<file path="config.mk">
export PLATFORM = ihp-sg13g2
export DESIGN_NAME = fp_norm_round_flat
export DESIGN_NICKNAME = d
export VERILOG_FILES = /design/src/rtl/fp_norm_round_pkg.sv /design/src/rtl/fp_norm_round_if.sv /design/src/rtl/fp_norm_round_lzc.sv /design/src/rtl/fp_norm_round.sv /design/src/flat_wrapper.sv
export SDC_FILE = /design/constraint.sdc
export NUM_CORES = 1
export LEC_CHECK = 0
export BUFFER_PORTS_ARGS = -buffer_cell sg13g2_buf_2
export CAP_MARGIN = 40
export CORE_MARGIN = 20
export CORE_UTILIZATION = 40
export DETAILED_ROUTE_END_ITERATION = 10
export PLACE_DENSITY = 0.55
export SYNTH_ARGS = -nofsm -noshare
export SYNTH_HDL_FRONTEND = slang
export SYNTH_SLANG_ARGS = --single-unit
</file>
<file path="constraint.sdc">
create_clock -name clk -period 2.6 [get_ports clk]
set_input_delay 0.13 -clock clk [delete_from_list [all_inputs] [get_ports clk]]
set_output_delay 0.13 -clock clk [all_outputs]
set_load 0.02 [all_outputs]
</file>
<file path="src/rtl/fp_norm_round_pkg.sv">
// Shared widths, stage-register layout and rounding helper for the post-add
// normalizer/rounder.
package fp_pkg;

    localparam int N_DEF   = 23;
    localparam int EXP_DEF = 8;
    localparam int EXP_MAX = (1 << EXP_DEF) - 1;
    localparam int LZW     = $clog2(N_DEF + 3);

    // S1 -> S2 register: raw operands plus the shift decision taken in S1
    typedef struct packed {
        logic                      sign;
        logic signed [EXP_DEF+1:0] exp;
        logic [N_DEF+1:0]          mant;
        logic                      g;
        logic                      st;
        logic                      zero;
        logic                      rshift;
        logic [LZW-1:0]            shamt;
    } s1_reg_t;

    function automatic logic rne_inc(input logic g, input logic l, input logic st);
        return g & (l | st);
    endfunction

endpackage

</file>
<file path="src/rtl/fp_norm_round_if.sv">
// Upstream (sum + guard/sticky) and downstream (packed result) handshake bundle.
interface fp_norm_round_if
    import fp_pkg::*;
#(
    parameter int N   = N_DEF,
    parameter int EXP = EXP_DEF
);
    logic           in_valid;
    logic           in_ready;
    logic           in_sign;
    logic [EXP-1:0] in_exp;
    logic [N+1:0]   in_mant;
    logic           in_R;
    logic           in_S;

    logic           out_valid;
    logic           out_ready;
    logic           out_sign;
    logic [EXP-1:0] out_exp;
    logic [N-1:0]   out_frac;
    logic           out_zero;
    logic           out_overflow;
    logic           out_underflow;

    modport master (
        output in_valid, in_sign, in_exp, in_mant, in_R, in_S, out_ready,
        input  in_ready, out_valid, out_sign, out_exp, out_frac,
               out_zero, out_overflow, out_underflow
    );

    modport slave (
        input  in_valid, in_sign, in_exp, in_mant, in_R, in_S, out_ready,
        output in_ready, out_valid, out_sign, out_exp, out_frac,
               out_zero, out_overflow, out_underflow
    );
endinterface

</file>
<file path="src/rtl/fp_norm_round_lzc.sv">
// Combinational leading-zero counter; count equals W when the vector is zero.
module fp_lzc #(
    parameter int W  = 25,
    parameter int CW = 5
) (
    input  logic [W-1:0]  i_vec,
    output logic [CW-1:0] o_count,
    output logic          o_zero
);

    // Scan LSB to MSB so the most significant set bit wins
    always_comb begin
        o_count = CW'(W);
        o_zero  = 1'b1;
        for (int i = 0; i < W; i++) begin
            if (i_vec[i]) begin
                o_count = CW'(W - 1 - i);
                o_zero  = 1'b0;
            end else begin
                o_count = o_count;
                o_zero  = o_zero;
            end
        end
    end

endmodule

</file>
<file path="src/rtl/fp_norm_round.sv">
// Two-stage post-add normalizer with round-to-nearest-even. S1 decides the
// shift, S2 shifts, rounds and adjusts the exponent into the output registers.
module fp_norm_round
    import fp_pkg::*;
#(
    // The S1 register layout is sized from the package defaults
    parameter int N   = N_DEF,
    parameter int EXP = EXP_DEF
) (
    input logic           clk,
    input logic           rst,
    fp_norm_round_if.slave bus
);

    localparam logic signed [EXP+1:0] L_ONE  = (EXP+2)'(1);
    localparam logic signed [EXP+1:0] L_EMAX = (EXP+2)'(EXP_MAX);

    logic                  w_s1_adv;
    logic                  w_s2_adv;
    logic [N+1:0]          w_lz_vec;
    logic [LZW-1:0]        w_lz_cnt;
    logic                  w_lz_zero;
    s1_reg_t               w_s1_next;

    logic                  r_s1_valid;
    s1_reg_t               r_s1;

    logic [N+1:0]          w_lvec;
    logic [N:0]            w_m;
    logic                  w_g;
    logic                  w_st;
    logic signed [EXP+1:0] w_e_adj;
    logic signed [EXP+1:0] w_sh_ext;
    logic                  w_inc;
    logic [N:0]            w_fsum;
    logic signed [EXP+1:0] w_e_rnd;
    logic                  w_norm_zero;

    logic [EXP-1:0]        w_o_exp;
    logic [N-1:0]          w_o_frac;
    logic                  w_o_zero;
    logic                  w_o_ovf;
    logic                  w_o_unf;

    logic                  r_out_valid;
    logic                  r_out_sign;
    logic [EXP-1:0]        r_out_exp;
    logic [N-1:0]          r_out_frac;
    logic                  r_out_zero;
    logic                  r_out_ovf;
    logic                  r_out_unf;

    assign w_s2_adv     = ~r_out_valid | bus.out_ready;
    assign w_s1_adv     = ~r_s1_valid | w_s2_adv;
    assign bus.in_ready = w_s1_adv;

    assign w_lz_vec = {bus.in_mant[N:0], bus.in_R};

    fp_lzc #(
        .W  (N + 2),
        .CW (LZW)
    ) u_lzc (
        .i_vec   (w_lz_vec),
        .o_count (w_lz_cnt),
        .o_zero  (w_lz_zero)
    );

    // S1 shift decision from the raw sum
    always_comb begin
        w_s1_next        = '0;
        w_s1_next.sign   = bus.in_sign;
        w_s1_next.exp    = $signed({2'b00, bus.in_exp});
        w_s1_next.mant   = bus.in_mant;
        w_s1_next.g      = bus.in_R;
        w_s1_next.st     = bus.in_S;
        w_s1_next.rshift = bus.in_mant[N+1];
        w_s1_next.zero   = ~bus.in_mant[N+1] & w_lz_zero;
        if (bus.in_mant[N+1] | bus.in_mant[N]) begin
            w_s1_next.shamt = '0;
        end else begin
            w_s1_next.shamt = w_lz_cnt;
        end
    end

    // S1 pipeline register
    always_ff @(posedge clk) begin
        if (rst) begin
            r_s1_valid <= 1'b0;
            r_s1       <= '0;
        end else if (w_s1_adv) begin
            r_s1_valid <= bus.in_valid;
            r_s1       <= w_s1_next;
        end else begin
            r_s1_valid <= r_s1_valid;
            r_s1       <= r_s1;
        end
    end

    assign w_sh_ext = $signed({{(EXP+2-LZW){1'b0}}, r_s1.shamt});

    // S2 normalize: carry right-shift, or left-shift by the S1 count (zero when already normal)
    always_comb begin
        w_lvec = {r_s1.mant[N:0], r_s1.g} << r_s1.shamt;
        if (r_s1.rshift) begin
            w_m     = r_s1.mant[N+1:1];
            w_g     = r_s1.mant[0];
            w_st    = r_s1.g | r_s1.st;
            w_e_adj = $signed(r_s1.exp) + L_ONE;
        end else begin
            w_m     = w_lvec[N+1:1];
            w_g     = w_lvec[0];
            w_st    = r_s1.st;
            w_e_adj = $signed(r_s1.exp) - w_sh_ext;
        end
    end

    // Rounding only touches the fraction; a carry out of it bumps the exponent
    assign w_inc       = rne_inc(w_g, w_m[0], w_st);
    assign w_fsum      = {1'b0, w_m[N-1:0]} + {{N{1'b0}}, w_inc};
    assign w_e_rnd     = w_e_adj + $signed({{(EXP+1){1'b0}}, w_fsum[N]});
    assign w_norm_zero = r_s1.zero | ~w_m[N];

    // S2 result selection: zero, underflow flush, overflow saturation or normal
    always_comb begin
        w_o_exp  = '0;
        w_o_frac = '0;
        w_o_zero = 1'b0;
        w_o_ovf  = 1'b0;
        w_o_unf  = 1'b0;
        if (w_norm_zero) begin
            w_o_zero = 1'b1;
            w_o_unf  = r_s1.st;
        end else if (w_e_adj < L_ONE) begin
            w_o_zero = 1'b1;
            w_o_unf  = 1'b1;
        end else if (w_e_rnd >= L_EMAX) begin
            w_o_exp  = '1;
            w_o_ovf  = 1'b1;
        end else begin
            w_o_exp  = w_e_rnd[EXP-1:0];
            w_o_frac = w_fsum[N-1:0];
        end
    end

    // Output registers hold while the consumer stalls
    always_ff @(posedge clk) begin
        if (rst) begin
            r_out_valid <= 1'b0;
            r_out_sign  <= 1'b0;
            r_out_exp   <= '0;
            r_out_frac  <= '0;
            r_out_zero  <= 1'b0;
            r_out_ovf   <= 1'b0;
            r_out_unf   <= 1'b0;
        end else if (w_s2_adv) begin
            r_out_valid <= r_s1_valid;
            r_out_sign  <= r_s1.sign;
            r_out_exp   <= w_o_exp;
            r_out_frac  <= w_o_frac;
            r_out_zero  <= w_o_zero;
            r_out_ovf   <= w_o_ovf;
            r_out_unf   <= w_o_unf;
        end else begin
            r_out_valid <= r_out_valid;
            r_out_sign  <= r_out_sign;
            r_out_exp   <= r_out_exp;
            r_out_frac  <= r_out_frac;
            r_out_zero  <= r_out_zero;
            r_out_ovf   <= r_out_ovf;
            r_out_unf   <= r_out_unf;
        end
    end

    assign bus.out_valid     = r_out_valid;
    assign bus.out_sign      = r_out_sign;
    assign bus.out_exp       = r_out_exp;
    assign bus.out_frac      = r_out_frac;
    assign bus.out_zero      = r_out_zero;
    assign bus.out_overflow  = r_out_ovf;
    assign bus.out_underflow = r_out_unf;

endmodule
</file>
<file path="src/flat_wrapper.sv">
// flat-port wrapper written by rule: the top's interface ports become plain ports
module fp_norm_round_flat import fp_pkg::*;
#(
                                                                
    parameter int N   = N_DEF,
    parameter int EXP = EXP_DEF
)
  (clk, rst, bus_in_valid, bus_in_sign, bus_in_exp, bus_in_mant, bus_in_R, bus_in_S, bus_out_ready, bus_in_ready, bus_out_valid, bus_out_sign, bus_out_exp, bus_out_frac, bus_out_zero, bus_out_overflow, bus_out_underflow);
  fp_norm_round_if #(.N(N), .EXP(EXP)) bus_i ();
  input logic clk;
  input logic rst;
  input wire logic [$bits(bus_i.in_valid)-1:0] bus_in_valid;
  input wire logic [$bits(bus_i.in_sign)-1:0] bus_in_sign;
  input wire logic [$bits(bus_i.in_exp)-1:0] bus_in_exp;
  input wire logic [$bits(bus_i.in_mant)-1:0] bus_in_mant;
  input wire logic [$bits(bus_i.in_R)-1:0] bus_in_R;
  input wire logic [$bits(bus_i.in_S)-1:0] bus_in_S;
  input wire logic [$bits(bus_i.out_ready)-1:0] bus_out_ready;
  output wire logic [$bits(bus_i.in_ready)-1:0] bus_in_ready;
  output wire logic [$bits(bus_i.out_valid)-1:0] bus_out_valid;
  output wire logic [$bits(bus_i.out_sign)-1:0] bus_out_sign;
  output wire logic [$bits(bus_i.out_exp)-1:0] bus_out_exp;
  output wire logic [$bits(bus_i.out_frac)-1:0] bus_out_frac;
  output wire logic [$bits(bus_i.out_zero)-1:0] bus_out_zero;
  output wire logic [$bits(bus_i.out_overflow)-1:0] bus_out_overflow;
  output wire logic [$bits(bus_i.out_underflow)-1:0] bus_out_underflow;
  assign bus_i.in_valid = bus_in_valid;
  assign bus_i.in_sign = bus_in_sign;
  assign bus_i.in_exp = bus_in_exp;
  assign bus_i.in_mant = bus_in_mant;
  assign bus_i.in_R = bus_in_R;
  assign bus_i.in_S = bus_in_S;
  assign bus_i.out_ready = bus_out_ready;
  assign bus_in_ready = bus_i.in_ready;
  assign bus_out_valid = bus_i.out_valid;
  assign bus_out_sign = bus_i.out_sign;
  assign bus_out_exp = bus_i.out_exp;
  assign bus_out_frac = bus_i.out_frac;
  assign bus_out_zero = bus_i.out_zero;
  assign bus_out_overflow = bus_i.out_overflow;
  assign bus_out_underflow = bus_i.out_underflow;
  fp_norm_round #(.N(N), .EXP(EXP)) u_core (.clk(clk), .rst(rst), .bus(bus_i));
endmodule
</file>
<file path="ihp-sg13g2_excerpts/config.mk">
# Excerpt of ihp-sg13g2/config.mk
# A value set with ?= is a default, which the design's own settings replace.
export DONT_USE_CELLS += \
sg13g2_lgcp_1 \
sg13g2_sighold \
sg13g2_slgcp_1 \
sg13g2_dfrbp_2
export IO_PLACER_V ?= Metal2
export IO_PLACER_H ?= Metal3
export MIN_ROUTING_LAYER    ?= Metal2
export MAX_ROUTING_LAYER    ?= Metal5
</file>
<file path="ihp-sg13g2_excerpts/tech.lef">
# Excerpt of ihp-sg13g2/lef/sg13g2_tech.lef
LAYER Metal1
  TYPE ROUTING ;
  DIRECTION HORIZONTAL ;
  PITCH 0.42 ;
  WIDTH 0.16 ;
END Metal1
LAYER Metal2
  TYPE ROUTING ;
  DIRECTION VERTICAL ;
  PITCH 0.48 ;
  WIDTH 0.20 ;
END Metal2
LAYER Metal3
  TYPE ROUTING ;
  DIRECTION HORIZONTAL ;
  PITCH 0.42 ;
  WIDTH 0.20 ;
END Metal3
LAYER Metal4
  TYPE ROUTING ;
  DIRECTION VERTICAL ;
  PITCH 0.48 ;
  WIDTH 0.20 ;
END Metal4
LAYER Metal5
  TYPE ROUTING ;
  DIRECTION HORIZONTAL ;
  PITCH 0.42 ;
  WIDTH 0.20 ;
END Metal5
# Excerpt of ihp-sg13g2/lef/sg13g2_stdcell.lef
SITE CoreSite
  CLASS CORE ;
  SIZE 0.48 BY 3.78 ;
END CoreSite
</file>
<file path="ihp-sg13g2_excerpts/setRC.tcl">
# Excerpt of ihp-sg13g2/setRC.tcl
# Resistance in kohm and capacitance in pF, per um of wire. Final timing uses extracted values instead.
set_layer_rc -layer Metal2 -resistance 2.53519E-03 -capacitance 1.69121E-04
set_layer_rc -layer Metal3 -resistance 1.54329E-03 -capacitance 1.82832E-04
set_layer_rc -layer Metal4 -resistance 6.31424E-04 -capacitance 1.66454E-04
set_layer_rc -layer Metal5 -resistance 6.84051E-04 -capacitance 8.57431E-05
set_wire_rc -signal -resistance 2.07259E-03 -capacitance 1.73072E-04
set_wire_rc -clock -resistance 2.48603E-03 -capacitance 1.44812E-04
</file>
<file path="ihp-sg13g2_excerpts/cells.lib">
/* Excerpt of the cell library that the flow read, with its values unchanged. It holds, for a
   selection of cell families, the type with the most total area after synthesis (run 1). Some cells
   of the worst setup path after synthesis (run 1) are included. Some of that path's arcs have their
   delay table, with only the index points near the path's slews and loads. Where several tables fit
   an arc's edges, the slowest sets its delay; tables that set no delay on this path are left out.
   Everything else is left out. */
/* ihp-sg13g2/lib/sg13g2_stdcell_typ_1p20V_25C.lib */
library (sg13g2_stdcell_typ_1p20V_25C) {
  delay_model : table_lookup;
  capacitive_load_unit (1,pf);
  leakage_power_unit : "1pW";
  time_unit : "1ns";
  voltage_unit : "1V";
  input_threshold_pct_fall : 50;
  input_threshold_pct_rise : 50;
  nom_temperature : 25;
  nom_voltage : 1.2;
  output_threshold_pct_fall : 50;
  output_threshold_pct_rise : 50;
  slew_lower_threshold_pct_fall : 20;
  slew_lower_threshold_pct_rise : 20;
  slew_upper_threshold_pct_fall : 80;
  slew_upper_threshold_pct_rise : 80;
  operating_conditions (sg13g2_stdcell_typ_1p20V_25C) {
    process : 1;
    temperature : 25;
    voltage : 1.2;
  }
  lu_table_template (TIMING_DELAY_7x7ds1) {
    variable_1 : input_net_transition;
    variable_2 : total_output_net_capacitance;
  }
  cell (sg13g2_a21oi_1) {
    area : 9.072;
    cell_leakage_power : 114.477;
    pin (Y) {
      direction : "output";
      function : "!((A1*A2)+B1)";
      max_capacitance : 0.3;
    }
    pin (A1) {
      direction : "input";
      capacitance : 0.00301392;
      rise_capacitance : 0.00298592;
      fall_capacitance : 0.00304192;
    }
    pin (A2) {
      direction : "input";
      capacitance : 0.00304949;
      rise_capacitance : 0.00309582;
      fall_capacitance : 0.00300316;
    }
    pin (B1) {
      direction : "input";
      capacitance : 0.00287829;
      rise_capacitance : 0.0029488;
      fall_capacitance : 0.00280779;
    }
  }
  cell (sg13g2_a221oi_1) {
    area : 14.5152;
    pin (Y) {
      direction : "output";
      function : "!((A1*A2)+(B1*B2)+C1)";
      max_capacitance : 0.3;
      timing () {
        related_pin : "A2";
        timing_sense : negative_unate;
        timing_type : combinational;
        when : "(A1 * B1 * !B2 * !C1)";
        cell_rise (TIMING_DELAY_7x7ds1) {
          index_1 ("0.0186, 0.0966");
          index_2 ("0.001, 0.0234, 0.039");
          values ( \
            "0.118621, 0.318279, 0.455509", \
            "0.148888, 0.349803, 0.48724" \
          );
        }
      }
    }
    pin (A1) {
      direction : "input";
      capacitance : 0.00296655;
      rise_capacitance : 0.00294125;
      fall_capacitance : 0.00299185;
    }
    pin (A2) {
      direction : "input";
      capacitance : 0.00300247;
      rise_capacitance : 0.00305076;
      fall_capacitance : 0.00295419;
    }
    pin (B1) {
      direction : "input";
      capacitance : 0.00292453;
      rise_capacitance : 0.00291621;
      fall_capacitance : 0.00293285;
    }
    pin (B2) {
      direction : "input";
      capacitance : 0.00302059;
      rise_capacitance : 0.00308525;
      fall_capacitance : 0.00295594;
    }
    pin (C1) {
      direction : "input";
      capacitance : 0.0028559;
      rise_capacitance : 0.00293337;
      fall_capacitance : 0.00277843;
    }
  }
  cell (sg13g2_and3_1) {
    area : 12.7008;
    pin (X) {
      direction : "output";
      function : "(A*B*C)";
      max_capacitance : 0.3;
      timing () {
        related_pin : "B";
        timing_sense : positive_unate;
        timing_type : combinational;
        cell_fall (TIMING_DELAY_7x7ds1) {
          index_1 ("0.0186, 0.0966");
          index_2 ("0.001, 0.0234, 0.039");
          values ( \
            "0.0656577, 0.1233, 0.158554", \
            "0.102498, 0.161188, 0.196473" \
          );
        }
      }
    }
    pin (A) {
      direction : "input";
      capacitance : 0.00253572;
      rise_capacitance : 0.0025286;
      fall_capacitance : 0.00254283;
    }
    pin (B) {
      direction : "input";
      capacitance : 0.00251441;
      rise_capacitance : 0.00255653;
      fall_capacitance : 0.00247229;
    }
    pin (C) {
      direction : "input";
      capacitance : 0.00252248;
      rise_capacitance : 0.00257661;
      fall_capacitance : 0.00246835;
    }
  }
  cell (sg13g2_buf_8) {
    area : 23.5872;
    pin (X) {
      direction : "output";
      function : "A";
      max_capacitance : 2.4;
      timing () {
        related_pin : "A";
        timing_sense : positive_unate;
        timing_type : combinational;
        cell_fall (TIMING_DELAY_7x7ds1) {
          index_1 ("0.0186, 0.0966, 0.174");
          index_2 ("0.001, 0.1872, 0.312");
          values ( \
            "0.0630408, 0.128584, 0.164302", \
            "0.100198, 0.166951, 0.202729", \
            "0.124937, 0.193854, 0.229647" \
          );
        }
      }
    }
    pin (A) {
      direction : "input";
      capacitance : 0.00856578;
      rise_capacitance : 0.00870885;
      fall_capacitance : 0.00842272;
    }
  }
  cell (sg13g2_dfrbpq_1) {
    area : 48.9888;
    cell_leakage_power : 510.516;
    pin (Q) {
      direction : "output";
      function : "IQ";
      max_capacitance : 0.3;
      timing () {
        related_pin : "CLK";
        timing_sense : non_unate;
        timing_type : rising_edge;
        cell_rise (TIMING_DELAY_7x7ds1) {
          index_1 ("0.0186, 0.0966");
          index_2 ("0.001, 0.0234");
          values ( \
            "0.156312, 0.221556", \
            "0.193883, 0.259702" \
          );
        }
      }
    }
    pin (CLK) {
      direction : "input";
      capacitance : 0.00276968;
      rise_capacitance : 0.00296935;
      fall_capacitance : 0.00253673;
    }
    pin (D) {
      direction : "input";
      capacitance : 0.00141962;
      rise_capacitance : 0.00140953;
      fall_capacitance : 0.00142972;
    }
    pin (RESET_B) {
      direction : "input";
      capacitance : 0.00508666;
      rise_capacitance : 0.00509659;
      fall_capacitance : 0.00507838;
    }
    ff (IQ,IQN) {
      clear : "RESET_B'";
      clocked_on : "CLK";
      next_state : "D";
    }
  }
  cell (sg13g2_mux4_1) {
    area : 38.1024;
    cell_leakage_power : 464.975;
    pin (X) {
      direction : "output";
      function : "(A0*(!S0*!S1))+(A1*(S0*!S1))+(A2*(!S0*S1))+(A3*(S0*S1))";
      max_capacitance : 0.3;
      timing () {
        related_pin : "S0";
        timing_sense : negative_unate;
        timing_type : combinational;
        when : "(A2 * !A3 * S1)";
        cell_fall (TIMING_DELAY_7x7ds1) {
          index_1 ("0.0186, 0.0966, 0.174");
          index_2 ("0.001, 0.0234");
          values ( \
            "0.194835, 0.275779", \
            "0.234428, 0.315231", \
            "0.259685, 0.3404" \
          );
        }
      }
    }
    pin (A0) {
      direction : "input";
      capacitance : 0.0027824;
      rise_capacitance : 0.00282588;
      fall_capacitance : 0.00273892;
    }
    pin (A1) {
      direction : "input";
      capacitance : 0.00275974;
      rise_capacitance : 0.00280055;
      fall_capacitance : 0.00271894;
    }
    pin (A2) {
      direction : "input";
      capacitance : 0.00278105;
      rise_capacitance : 0.0028228;
      fall_capacitance : 0.0027393;
    }
    pin (A3) {
      direction : "input";
      capacitance : 0.00284281;
      rise_capacitance : 0.00288339;
      fall_capacitance : 0.00280222;
    }
    pin (S0) {
      direction : "input";
      capacitance : 0.00824878;
      rise_capacitance : 0.00983066;
      fall_capacitance : 0.0066669;
    }
    pin (S1) {
      direction : "input";
      capacitance : 0.00501805;
      rise_capacitance : 0.0050733;
      fall_capacitance : 0.0049628;
    }
  }
  cell (sg13g2_nand2_1) {
    area : 7.2576;
    cell_leakage_power : 81.2456;
    pin (Y) {
      direction : "output";
      function : "!(A*B)";
      max_capacitance : 0.3;
    }
    pin (A) {
      direction : "input";
      capacitance : 0.00288593;
      rise_capacitance : 0.00292764;
      fall_capacitance : 0.00284422;
    }
    pin (B) {
      direction : "input";
      capacitance : 0.00297812;
      rise_capacitance : 0.00309603;
      fall_capacitance : 0.0028602;
    }
  }
  cell (sg13g2_o21ai_1) {
    area : 9.072;
    cell_leakage_power : 126.64;
    pin (Y) {
      direction : "output";
      function : "!((A1+A2)*B1)";
      max_capacitance : 0.3;
      timing () {
        related_pin : "A1";
        timing_sense : negative_unate;
        timing_type : combinational;
        cell_rise (TIMING_DELAY_7x7ds1) {
          index_1 ("0.0186, 0.0966");
          index_2 ("0.001, 0.0234, 0.039");
          values ( \
            "0.0668415, 0.223627, 0.330984", \
            "0.0953483, 0.256032, 0.363672" \
          );
        }
      }
    }
    pin (A1) {
      direction : "input";
      capacitance : 0.00337155;
      rise_capacitance : 0.00346418;
      fall_capacitance : 0.00327892;
    }
    pin (A2) {
      direction : "input";
      capacitance : 0.0033406;
      rise_capacitance : 0.00352754;
      fall_capacitance : 0.00315366;
    }
    pin (B1) {
      direction : "input";
      capacitance : 0.00320963;
      rise_capacitance : 0.00329962;
      fall_capacitance : 0.00311964;
    }
  }
}
</file>
Cells and area after synthesis (run 1), for the excerpt's cell types
Instances and area: dfrbpq_1 (count 79, area of all instances 3870.1 um2); nand2_1 (count 149, area of all instances 1081.4 um2); mux4_1 (count 22, area of all instances 838.3 um2); a21oi_1 (count 59, area of all instances 535.2 um2); o21ai_1 (count 55, area of all instances 499.0 um2); a221oi_1 (count 16, area of all instances 232.2 um2); buf_8 (count 8, area of all instances 188.7 um2); and3_1 (count 6, area of all instances 76.2 um2); other types (29) (count 370, area of all instances 3898.3 um2); all cells (count 764, area of all instances 11219.4 um2).

Worst setup path after synthesis (run 1), arc by arc
Ideal clock, no wire load.

Path type: reg2reg. Launch clock arrival: 0.0000 ns.

Arcs: dfrbpq_1 (pins CLK -> Q, edges rise -> rise, input transition 0.0000 ns, load 0.0087 pF, arc delay 0.1698 ns, output arrival 0.1698 ns); buf_8 (pins A -> X, edges rise -> rise, input transition 0.0467 ns, load 0.0269 pF, arc delay 0.0797 ns, output arrival 0.2495 ns); buf_8 (pins A -> X, edges rise -> rise, input transition 0.0281 ns, load 0.0540 pF, arc delay 0.0813 ns, output arrival 0.3307 ns); buf_2 (pins A -> X, edges rise -> rise, input transition 0.0404 ns, load 0.0794 pF, arc delay 0.1827 ns, output arrival 0.5134 ns); mux4_1 (pins S0 -> X, edges rise -> fall, input transition 0.1700 ns, load 0.0030 pF, arc delay 0.2654 ns, output arrival 0.7789 ns); a221oi_1 (pins A2 -> Y, edges fall -> rise, input transition 0.0401 ns, load 0.0062 pF, arc delay 0.1738 ns, output arrival 0.9526 ns); a22oi_1 (pins A2 -> Y, edges rise -> fall, input transition 0.1486 ns, load 0.0075 pF, arc delay 0.1242 ns, output arrival 1.0768 ns); and3_1 (pins C -> X, edges fall -> fall, input transition 0.0823 ns, load 0.0082 pF, arc delay 0.1197 ns, output arrival 1.1965 ns); and3_1 (pins B -> X, edges fall -> fall, input transition 0.0387 ns, load 0.0058 pF, arc delay 0.0876 ns, output arrival 1.2841 ns); a21o_2 (pins A1 -> X, edges fall -> fall, input transition 0.0316 ns, load 0.0118 pF, arc delay 0.1393 ns, output arrival 1.4234 ns); a21oi_2 (pins A2 -> Y, edges fall -> rise, input transition 0.0446 ns, load 0.0056 pF, arc delay 0.0740 ns, output arrival 1.4974 ns); nand3_1 (pins C -> Y, edges rise -> fall, input transition 0.0522 ns, load 0.0084 pF, arc delay 0.1139 ns, output arrival 1.6112 ns); buf_8 (pins A -> X, edges fall -> fall, input transition 0.0978 ns, load 0.0434 pF, arc delay 0.1158 ns, output arrival 1.7270 ns); buf_16 (pins A -> X, edges fall -> fall, input transition 0.0340 ns, load 0.0328 pF, arc delay 0.0761 ns, output arrival 1.8032 ns); o21ai_1 (pins A1 -> Y, edges fall -> rise, input transition 0.0226 ns, load 0.0014 pF, arc delay 0.0712 ns, output arrival 1.8743 ns).

Arrival time: 1.8743 ns. Required time: 2.4713 ns. Path slack: 0.5969 ns.

==> results of run 1 <==
[path summary, 6_finish.rpt]
kind | from | slack (ps) | end
min | bus_in_mant[4] | 20 | u_core.r_s1[13]
max reg2reg | u_core.r_s1[1] | 190 | u_core.bus.out_frac[2]
min reg2reg | u_core.bus.out_frac[21] | 280 | u_core.bus.out_frac[21]
max | u_core.r_s1[1] | 190 | u_core.bus.out_frac[2]
[critical path: stages, from the launching register on]
cell	delay, ps
dfrbpq_1	280
buf_2	160
buf_1	150
nand2b_1	130
o21ai_1	170
nor2_1	110
a221oi_1	160
o21ai_1	220
mux2_1	180
nor4_2	180
a21oi_2	110
nand3_1	60
buf_4	110
buf_1	160
o21ai_1	100
[logic make-up after synthesis]
family	after synthesis
flops	79
xor+xnor	31
mux	53
buf+inv	87
other cells	1
compound gates	166
simple gates	347
[power by group]
group | internal, mW | total, mW | switching (mW)
clock | 0.923 | 1.32 | 0.398
combinational | 0.183 | 0.408 | 0.225
sequential | 1.71 | 1.75 | 0.0434
[synthesized netlist by cell type (2+ instances only)]
master | count | area share [%]
or2_1 | 9 | 0.73
dfrbpq_1 | 79 | 34
nand2_1 | 149 | 9.6
nor4_1 | 13 | 1.3
a21o_1 | 10 | 1.1
nor3_1 | 27 | 2.2
nand2b_1 | 13 | 1.1
buf_1 | 43 | 2.8
o21ai_1 | 55 | 4.4
nand3b_1 | 3 | 0.34
xnor2_1 | 18 | 2.3
nand4_1 | 2 | 0.19
buf_8 | 8 | 1.7
or3_1 | 5 | 0.57
inv_1 | 17 | 0.82
nor3_2 | 2 | 0.29
nand3_1 | 17 | 1.4
a21oi_1 | 59 | 4.8
mux4_1 | 22 | 7.5
buf_16 | 3 | 1.2
buf_2 | 10 | 0.81
a22oi_1 | 23 | 2.2
mux2_1 | 31 | 5.0
xor2_1 | 13 | 1.7
nor2b_1 | 17 | 1.4
and3_1 | 6 | 0.68
buf_4 | 5 | 0.65
a21oi_2 | 2 | 0.26
a221oi_1 | 16 | 2.1
and2_1 | 24 | 1.9
and4_1 | 3 | 0.39
nor2_1 | 55 | 3.6
[timing repair]
action,CTS,global route
hold buffers,14,0
setup buffers,0,2
endpoints found under the hold margin,14,0
endpoints found under the setup margin,0,16
gates resized for setup,0,1
[registers in the layout (all words and copies together) (netlist names)]
register	cells
u_core.r_s1	42
u_core.bus.out_frac	23
u_core.bus.out_exp	8
u_core.bus.out_overflow	1
u_core.bus.out_sign	1
u_core.bus.out_underflow	1
u_core.bus.out_valid	1
u_core.bus.out_zero	1
u_core.r_s1_valid	1
[through the flow]
stage / util [%] / area (um2) / std cells / power [mW] / hold WS [ps]
2_1_floorplan: - / 11800 / 842 / 2.04 / 233
3_3_place_gp: 45.3 / 12300 / 930 / 2.15 / 276
3_5_place_dp: 45.3 / 12300 / 930 / 2.16 / 275
4_1_cts: 48.9 / 13300 / 962 / 3.50 / 0.519
5_1_grt: 49.0 / 13300 / 964 / 3.61 / 0.970
6_report: 49.0 / 13300 / 964 / 3.48 / 18.7
[metal layers]
metal   vias to the layer above  GRT usage [%]  share of wire (%)
Metal1                     3062              -                  -
Metal2                     2702           17.8                 47
Metal3                      182           13.5                 48
Metal4                        7          0.323                5.3
Metal5                        -              0               0.12
[cell type report]
cell class,instances,area [um2]
Timing Repair Buffer,173,1550
Sequential cell,79,3870
Fill cell,1658,13800
Tie cell,79,573
Inverter,18,99.8
Multi-Input combinational cell,597,6450
Clock buffer,17,749
Clock inverter,1,5.44
==> qor.csv, run 1 <==
metric,value,unit
status,"finished, violations left",
violations,fanout limit,
drt_iter0_drc,378,
clock_latency,310,ps
wl,24900,um
clock.fmax,414,MHz
routabilityCongestion,0.525,
wl_metal2,11600,um
htree_levels,4,
firstDrtPassIters,4,
synth_comb_area_leader,simple AND/OR/NAND/NOR gates,
worst_slew_pin_slew,405,ps
antenna_found_initial,0,
critPathMaxFanout,8,
port_buffers,76,
layout_common_cells,"nand2_1 (149), buf_2 (82), dfrbpq_1 (79), tiehi (79), buf_1 (75)",
drt-vias-per-instance,6.18,
wl_metal4,1310,um
rows,43,
drc,0,
grt_pass1_wl,38200,um
yosys_warnings,1,
synth_xor_area_share,4.01,%
rsz0062_at_grt,false,
peakVddDrop,6.06,mV
ff2ff_path_depth,14,
synth.avg_cell_area,14.7,um2
synth_flop_cell,dfrbpq_1,
route.detailed.wl_per_inst,25.8,um
setup_violations,0,
final.setup.tns,0,ps
grt_max_degree,17,
hold_path_depth,3,
clk_pin_slew_worst_paths,30,ps
place_ws,129,ps
required,2780,ps
grt_pass1_vias,6072,
finClkSkew,15.5,ps
period_share,92.9,%
power.density,262,mW/mm2
hold_viol,0,
synth.cell_area,0.0112,mm2
synth_compound_area_share,15.0,%
hp-class,primary input to flop,
drv_fanout,1,
cts_tree,built,
max_slew_margin,83.9,%
dieArea,0.0431,mm2
root_buffer,buf_8,
core_region_area,0.0272,mm2
vias,5953,
dp_hpwl,20300,um
num_antenna_cells,0,
endpoint_kind,flop,
n_tap_cell,0,
muxShareOfSynthArea,12.5,%
final_common_cell,nand2_1,
cts_made_buffers,17,
synthToLayoutAreaGrowth,18.6,%
worst_slack,186,ps
seq_area_frac_synth,34.5,%
clkSinkCount,79,
grt.total_usage,7.80,%
gr-total-overflow,0,
critPathLaunchType,flop,
critical_path_class,flop to flop,
slew_violations,0,
syn_inst,764,
die_width,207,um
ys_seq_elements,79,
wl_metal3,11900,um
pin_count,77,
crit_arrival,2600,ps
die_height,207,um
synth-simple-area-share,25.9,%
maxCapViolCount,0,
fin_crit,2410,ps
postRouteAntennaNets,0,
nets,1005,
p_leak,923,nW
initial_core_util,41.3,%
synth.distinct_cells,37,
cts_max_path_buffers,2,
final_layout_size_suffix_gt1_share,11.3,%
Note: power is estimated with default switching activity, not from simulation.
==> run 2: changes to the inputs <==
Settings changed: PLACE_DENSITY 0.55 to 0.64.
==> run 2 against run 1 <==
Highest routed layer unchanged. Largest cell class unchanged. Die area is the same. Register-to-register slack gained 70 ps. Global-route usage down 0.21 points. The run still ends with fanout limit unresolved. Sequential share of layout area grew 0.28 points. Total power fell by 0.48%. Cell count shrank 1.2%. Largest power group unchanged. Core utilization down 0.46 points. Via count fell by 3.4%. Sequential power is essentially flat.
==> qor.csv, run 2 (synthesis results as in run 1) <==
metric,value,unit
status,"finished, violations left",
violations,fanout limit,
rows,43,
pwr-share-comb,11.4,%
grt_pass1_wl,37600,um
power.density,263,mW/mm2
p_leak,929,nW
switching_share,18.9,%
fill_cells,1661,
holdWs,31.5,ps
grt.total_usage,7.59,%
routabilityCongestion,0.536,
fin_crit,2340,ps
maxCapViolCount,0,
p_switching,0.657,mW
top_register,u_core.r_s1,
cts_tree,built,
wl,24000,um
die_width,207,um
period_share,90.1,%
clock_latency,310,ps
final_common_cell,nand2_1,
grt_pass1_vias,6028,
gr-total-overflow,0,
cts_resized,0,
die_height,207,um
slew_violations,0,
dp_hpwl,19600,um
place_ws,297,ps
largest_reg_flops,42,
cts_setup_buffers,0,
cts_made_buffers,17,
clkPwrFrac,38.0,%
drt_iter0_drc,258,
post_dp_cell_area,0.0122,mm2
hold_viol,0,
worst_slew_pin_slew,428,ps
drc,0,
drt-vias-per-instance,6.04,
ff2ff_path_depth,14,
fin_area,0.0132,mm2
hold_path_depth,3,
cts_hold_buf,11,
rsz0062_at_grt,false,
cts_max_path_buffers,2,
setup_violations,0,
num_antenna_cells,0,
endpoint_kind,flop,
wl_metal2,11700,um
max_slew_margin,82.9,%
core_region_area,0.0272,mm2
drv_fanout,1,
clk_pin_slew_worst_paths,30,ps
final.setup.tns,0,ps
wl_metal3,11600,um
postRouteAntennaNets,0,
initial_core_util,41.3,%
required,2770,ps
grt_max_degree,17,
final_cells,952,
internal_power,2.81,mW
critPathLaunchType,flop,
placed_cells,921,
antenna_found_initial,0,
root_buffer,buf_8,
critical_path_class,flop to flop,
layout_common_cells,"nand2_1 (149), buf_2 (85), dfrbpq_1 (79), tiehi (79), buf_1 (63)",
crit_arrival,2510,ps
critPathMaxFanout,8,
htree_levels,4,
port_buffers,76,
synthToLayoutAreaGrowth,17.5,%
clkSinkCount,79,
firstDrtPassIters,4,
worst_slack,258,ps
nets,993,
pin_count,77,
clock.fmax,427,MHz
finClkSkew,14.1,ps
vias,5752,
final_layout_size_suffix_gt1_share,11.4,%
route.detailed.wl_per_inst,25.3,um
peakVddDrop,9.50,mV
power_frac_seq,50.6,%
hp-class,primary input to flop,
wl_metal4,700,um
dieArea,0.0431,mm2
n_tap_cell,0,
## run 2: cell types whose count changed in the layout (fill, tap and decap cells not counted), sizes merged
cell,previous run,this run
buf,176,165
dlygate4sd3,14,13
## run 2: critical path, stage by stage (launching register included)
cell and delay [ps]:
dfrbpq_1 240, buf_2 170, buf_2 130, buf_2 140
mux4_1 170, a21o_1 130, a221oi_1 150, a22oi_1 170
and3_1 140, and3_1 90, a21o_2 150, a21oi_2 90
nand3_1 170, buf_1 170, o21ai_1 100
## run 2: layout make-up
cell class | instances | area [um2] | area share [%]
multi-input cells | 597 | 6440 | 48.9
flip-flops and latches | 79 | 3870 | 29.4
repair buffers | 161 | 1440 | 10.9
clock buffers | 17 | 749 | 5.68
tie cells | 79 | 573 | 4.35
inverters | 18 | 99.8 | 0.757
clock inverters | 1 | 5.44 | 0.0413
## run 2: metal layers
metal   track usage (%)  vias up  share of wire, %
Metal3             13.0      110                48
Metal4            0.260        2               2.9
Metal1                -     3040                 -
Metal5                0        -             0.012
Metal2             17.5     2600                49
## run 2: power groups by stage
stage          logic (mW)  clock network (mW)  registers, mW
5_1_grt             0.437                1.39           1.76
4_1_cts             0.393                1.35           1.75
2_1_floorplan       0.289                   0           1.75
3_3_place_gp        0.380                   0           1.77
6_report            0.396                1.32           1.75
3_5_place_dp        0.382                   0           1.77
## run 2: through the flow
step           power, mW  util [%]
3_3_place_gp        2.15      45.0
5_1_grt             3.59      48.5
2_1_floorplan       2.04         -
3_5_place_dp        2.15      45.0
4_1_cts             3.49      48.4
6_report            3.47      48.5
## run 2: worst paths after layout
kind | start | end | slack (ps)
worst max-delay path | u_core.r_s1[1] | u_core.bus.out_frac[11] | 260
worst min-delay path | bus_in_mant[21] | u_core.r_s1[30] | 30
worst max register to register | u_core.r_s1[1] | u_core.bus.out_frac[11] | 260
worst min register to register | u_core.bus.out_frac[8] | u_core.bus.out_frac[8] | 280
==> run 3: changes to the inputs <==
Settings changed: ABC_AREA set to 1, CORE_UTILIZATION 40 to 30, PLACE_DENSITY 0.64 to 0.52.
==> run 3 against run 2 <==
The run ends with fanout limit, setup timing unresolved. Synthesized cell count rose by 13%. Setup slack got worse by 990 ps. Sequential cell count did not move. Area after synthesis fell by 3.5%. Cell count rose by 49%. Via count rose by 32%. Combinational power rose by 53%. Die area rose by 23%. Critical path type unchanged. Largest cell class unchanged.
==> qor.csv, run 3 <==
metric,value,unit
status,"finished, violations left",
violations,"fanout limit, setup timing",
rows,49,
p_leak,1280,nW
cts_made_buffers,17,
grt_pass1_wl,48100,um
cts_tree,built,
seq_area_frac_synth,35.7,%
pin_count,77,
cts_max_path_buffers,2,
root_buffer,buf_8,
critPathMaxStageDelay,200,ps
yosysMostFrequentCell,nand2_1,
worst_slew_pin_slew,464,ps
regToRegSetupSlack,-740,ps
clock_latency,300,ps
fin_total_pwr,3.77,mW
route.detailed.wl_per_inst,22.4,um
crit_arrival,3520,ps
path_delay_family,simple AND/OR/NAND/NOR gates,
vias,7581,
ff2ff_path_depth,32,
maxCapViolCount,0,
clock.fmax,300,MHz
ys_seq_elements,79,
grt.total_usage,8.01,%
port_buffers,76,
synth_top_area_share,35.7,%
critPathLaunchType,flop,
yosys-top-cells-count,"nand2_1 (142), o21ai_1 (124), a21oi_1 (111)",
hold_path_depth,3,
peakVddDrop,12.8,mV
drv_fanout,1,
synth.distinct_cells,37,
placed_cells,1203,
critical_path_class,flop to flop,
r2r_end,u_core.bus.out_exp[5],
slew_violations,0,
fin_crit,3340,ps
grt_max_degree,17,
power.density,238,mW/mm2
post_dp_cell_area,0.0134,mm2
firstDrtPassIters,5,
final_common_cell,buf_1,
crit_path_frequent_cell,nor3_2,
postRouteAntennaNets,0,
setup_violations,32,
synth_area_leaders,"dfrbpq_1 (36%), o21ai_1 (10%), nand2_1 (9.5%), a21oi_1 (9.3%), nand3_1 (4.9%)",
grt_pass1_vias,7568,
hp-class,primary input to flop,
core_region_area,0.0351,mm2
clkSinkCount,79,
syn_inst,861,
routabilityCongestion,0.499,
largest_reg_flops,42,
r2r-start,u_core.r_s1[0],
critPathMaxFanout,6,
nets,1445,
hold_viol,0,
critPathBufInv,11,
layout_common_cells,"buf_1 (394), nand2_1 (130), o21ai_1 (124), a21oi_1 (106), buf_2 (101)",
top_register,u_core.r_s1,
finClkSkew,9.52,ps
rsz0062_at_grt,true,
initial_core_util,30.8,%
dp_hpwl,23100,um
final_cells,1418,
max_slew_margin,81.5,%
drt_iter0_drc,441,
drc,0,
final_layout_size_suffix_gt1_share,15.1,%
clk_pin_slew_worst_paths,30,ps
synth_flop_cell,dfrbpq_1,
dieArea,0.0529,mm2
worst_slack,-735,ps
num_antenna_cells,0,
yosys.area.top_type,dfrbpq_1,
place_ws,-443,ps
gr-total-overflow,0,
die_width,230,um
synth.cell_area,0.0108,mm2
hp-start,bus_in_valid,
drt-vias-per-instance,5.35,
endpoint_kind,flop,
antenna_found_initial,0,
required,2780,ps
yosys_warnings,1,
n_tap_cell,0,
fin_area,0.0158,mm2
min_to,u_core.r_s1_valid,
wl,31700,um
htree_levels,4,
cp_slowest_cell,dfrbpq_2,
die_height,230,um
synthToLayoutAreaGrowth,46.0,%
synth.avg_cell_area,12.6,um2
period_share,128,%
[run 3: tightest hold or removal path, cell delays in order]
cell and delay, ps:
buf_2 60, inv_1 30, a21oi_1 60
[run 3: area by class of cell]
cell class / instances / area, um2
Multi-Input combinational cell: 635 / 5910
Timing Repair Buffer: 501 / 4070
Clock inverter: 1 / 5.44
Fill cell: 2271 / 19300
Tie cell: 79 / 573
Inverter: 92 / 528
Sequential cell: 79 / 3880
Clock buffer: 31 / 851
[run 3: metal layers]
layer,share of wire [%],routed length [um],up-vias,track usage [%]
Metal5,0.085,27,-,0
Metal4,6.6,2100,4,0.977
Metal3,43,13600,245,12.8
Metal2,50,16000,3370,19.0
Metal1,-,-,3962,-
[run 3: how the worst max path moves through the flow]
stage	startpoint	end	slack, ps	cells after the start
detailed placement	u_core.r_s1[0]	u_core.bus.out_frac[15]	-440	25
finish	u_core.r_s1[0]	u_core.bus.out_exp[5]	-740	32
CTS	u_core.r_s1[0]	u_core.bus.out_frac[3]	-300	28
global route	u_core.r_s1[0]	u_core.bus.out_exp[7]	-940	32
floorplan	u_core.r_s1[0]	u_core.bus.out_exp[5]	-320	23
global placement	u_core.r_s1[0]	u_core.bus.out_frac[15]	-340	25
[run 3: cells by family (layout without fill, tap and decap cells)]
group	count (synthesis)	in the layout	share of synthesized area, %
buffers and inverters	146	625	10.6
xor gates and xnor gates	15	15	2.01
AOI/OAI and AO/OA	263	263	22.9
DFF	79	79	35.7
and+or+nand+nor	357	357	28.7
other	1	79	0.0670
[run 3: stage by stage]
| step | TNS (ps) | utilization [%] | hold slack (ps) |
|---|---|---|---|
| after CTS | -7970 | 44.3 | 1.77 |
| after global routing | -28530 | 45.0 | 4.86 |
| after global placement | -9650 | 38.1 | 285 |
| after detailed placement | -12760 | 38.1 | 293 |
| after floorplan | -8900 | - | 238 |
| final | -21960 | 45.0 | 29.2 |
[run 3: report_power, final]
| part | internal, mW | switching [mW] |
|---|---|---|
| sequential | 1.72 | 0.0274 |
| combinational | 0.254 | 0.352 |
| clock | 0.982 | 0.433 |
[run 3: repair_timing]
item                                    4_1_cts  5_1_grt
endpoints found under the hold margin         3        1
gates resized for setup                      22       33
setup buffers                               173       28
pin swaps                                    10       34
hold buffers                                  1        1
endpoints found under the setup margin       34       34
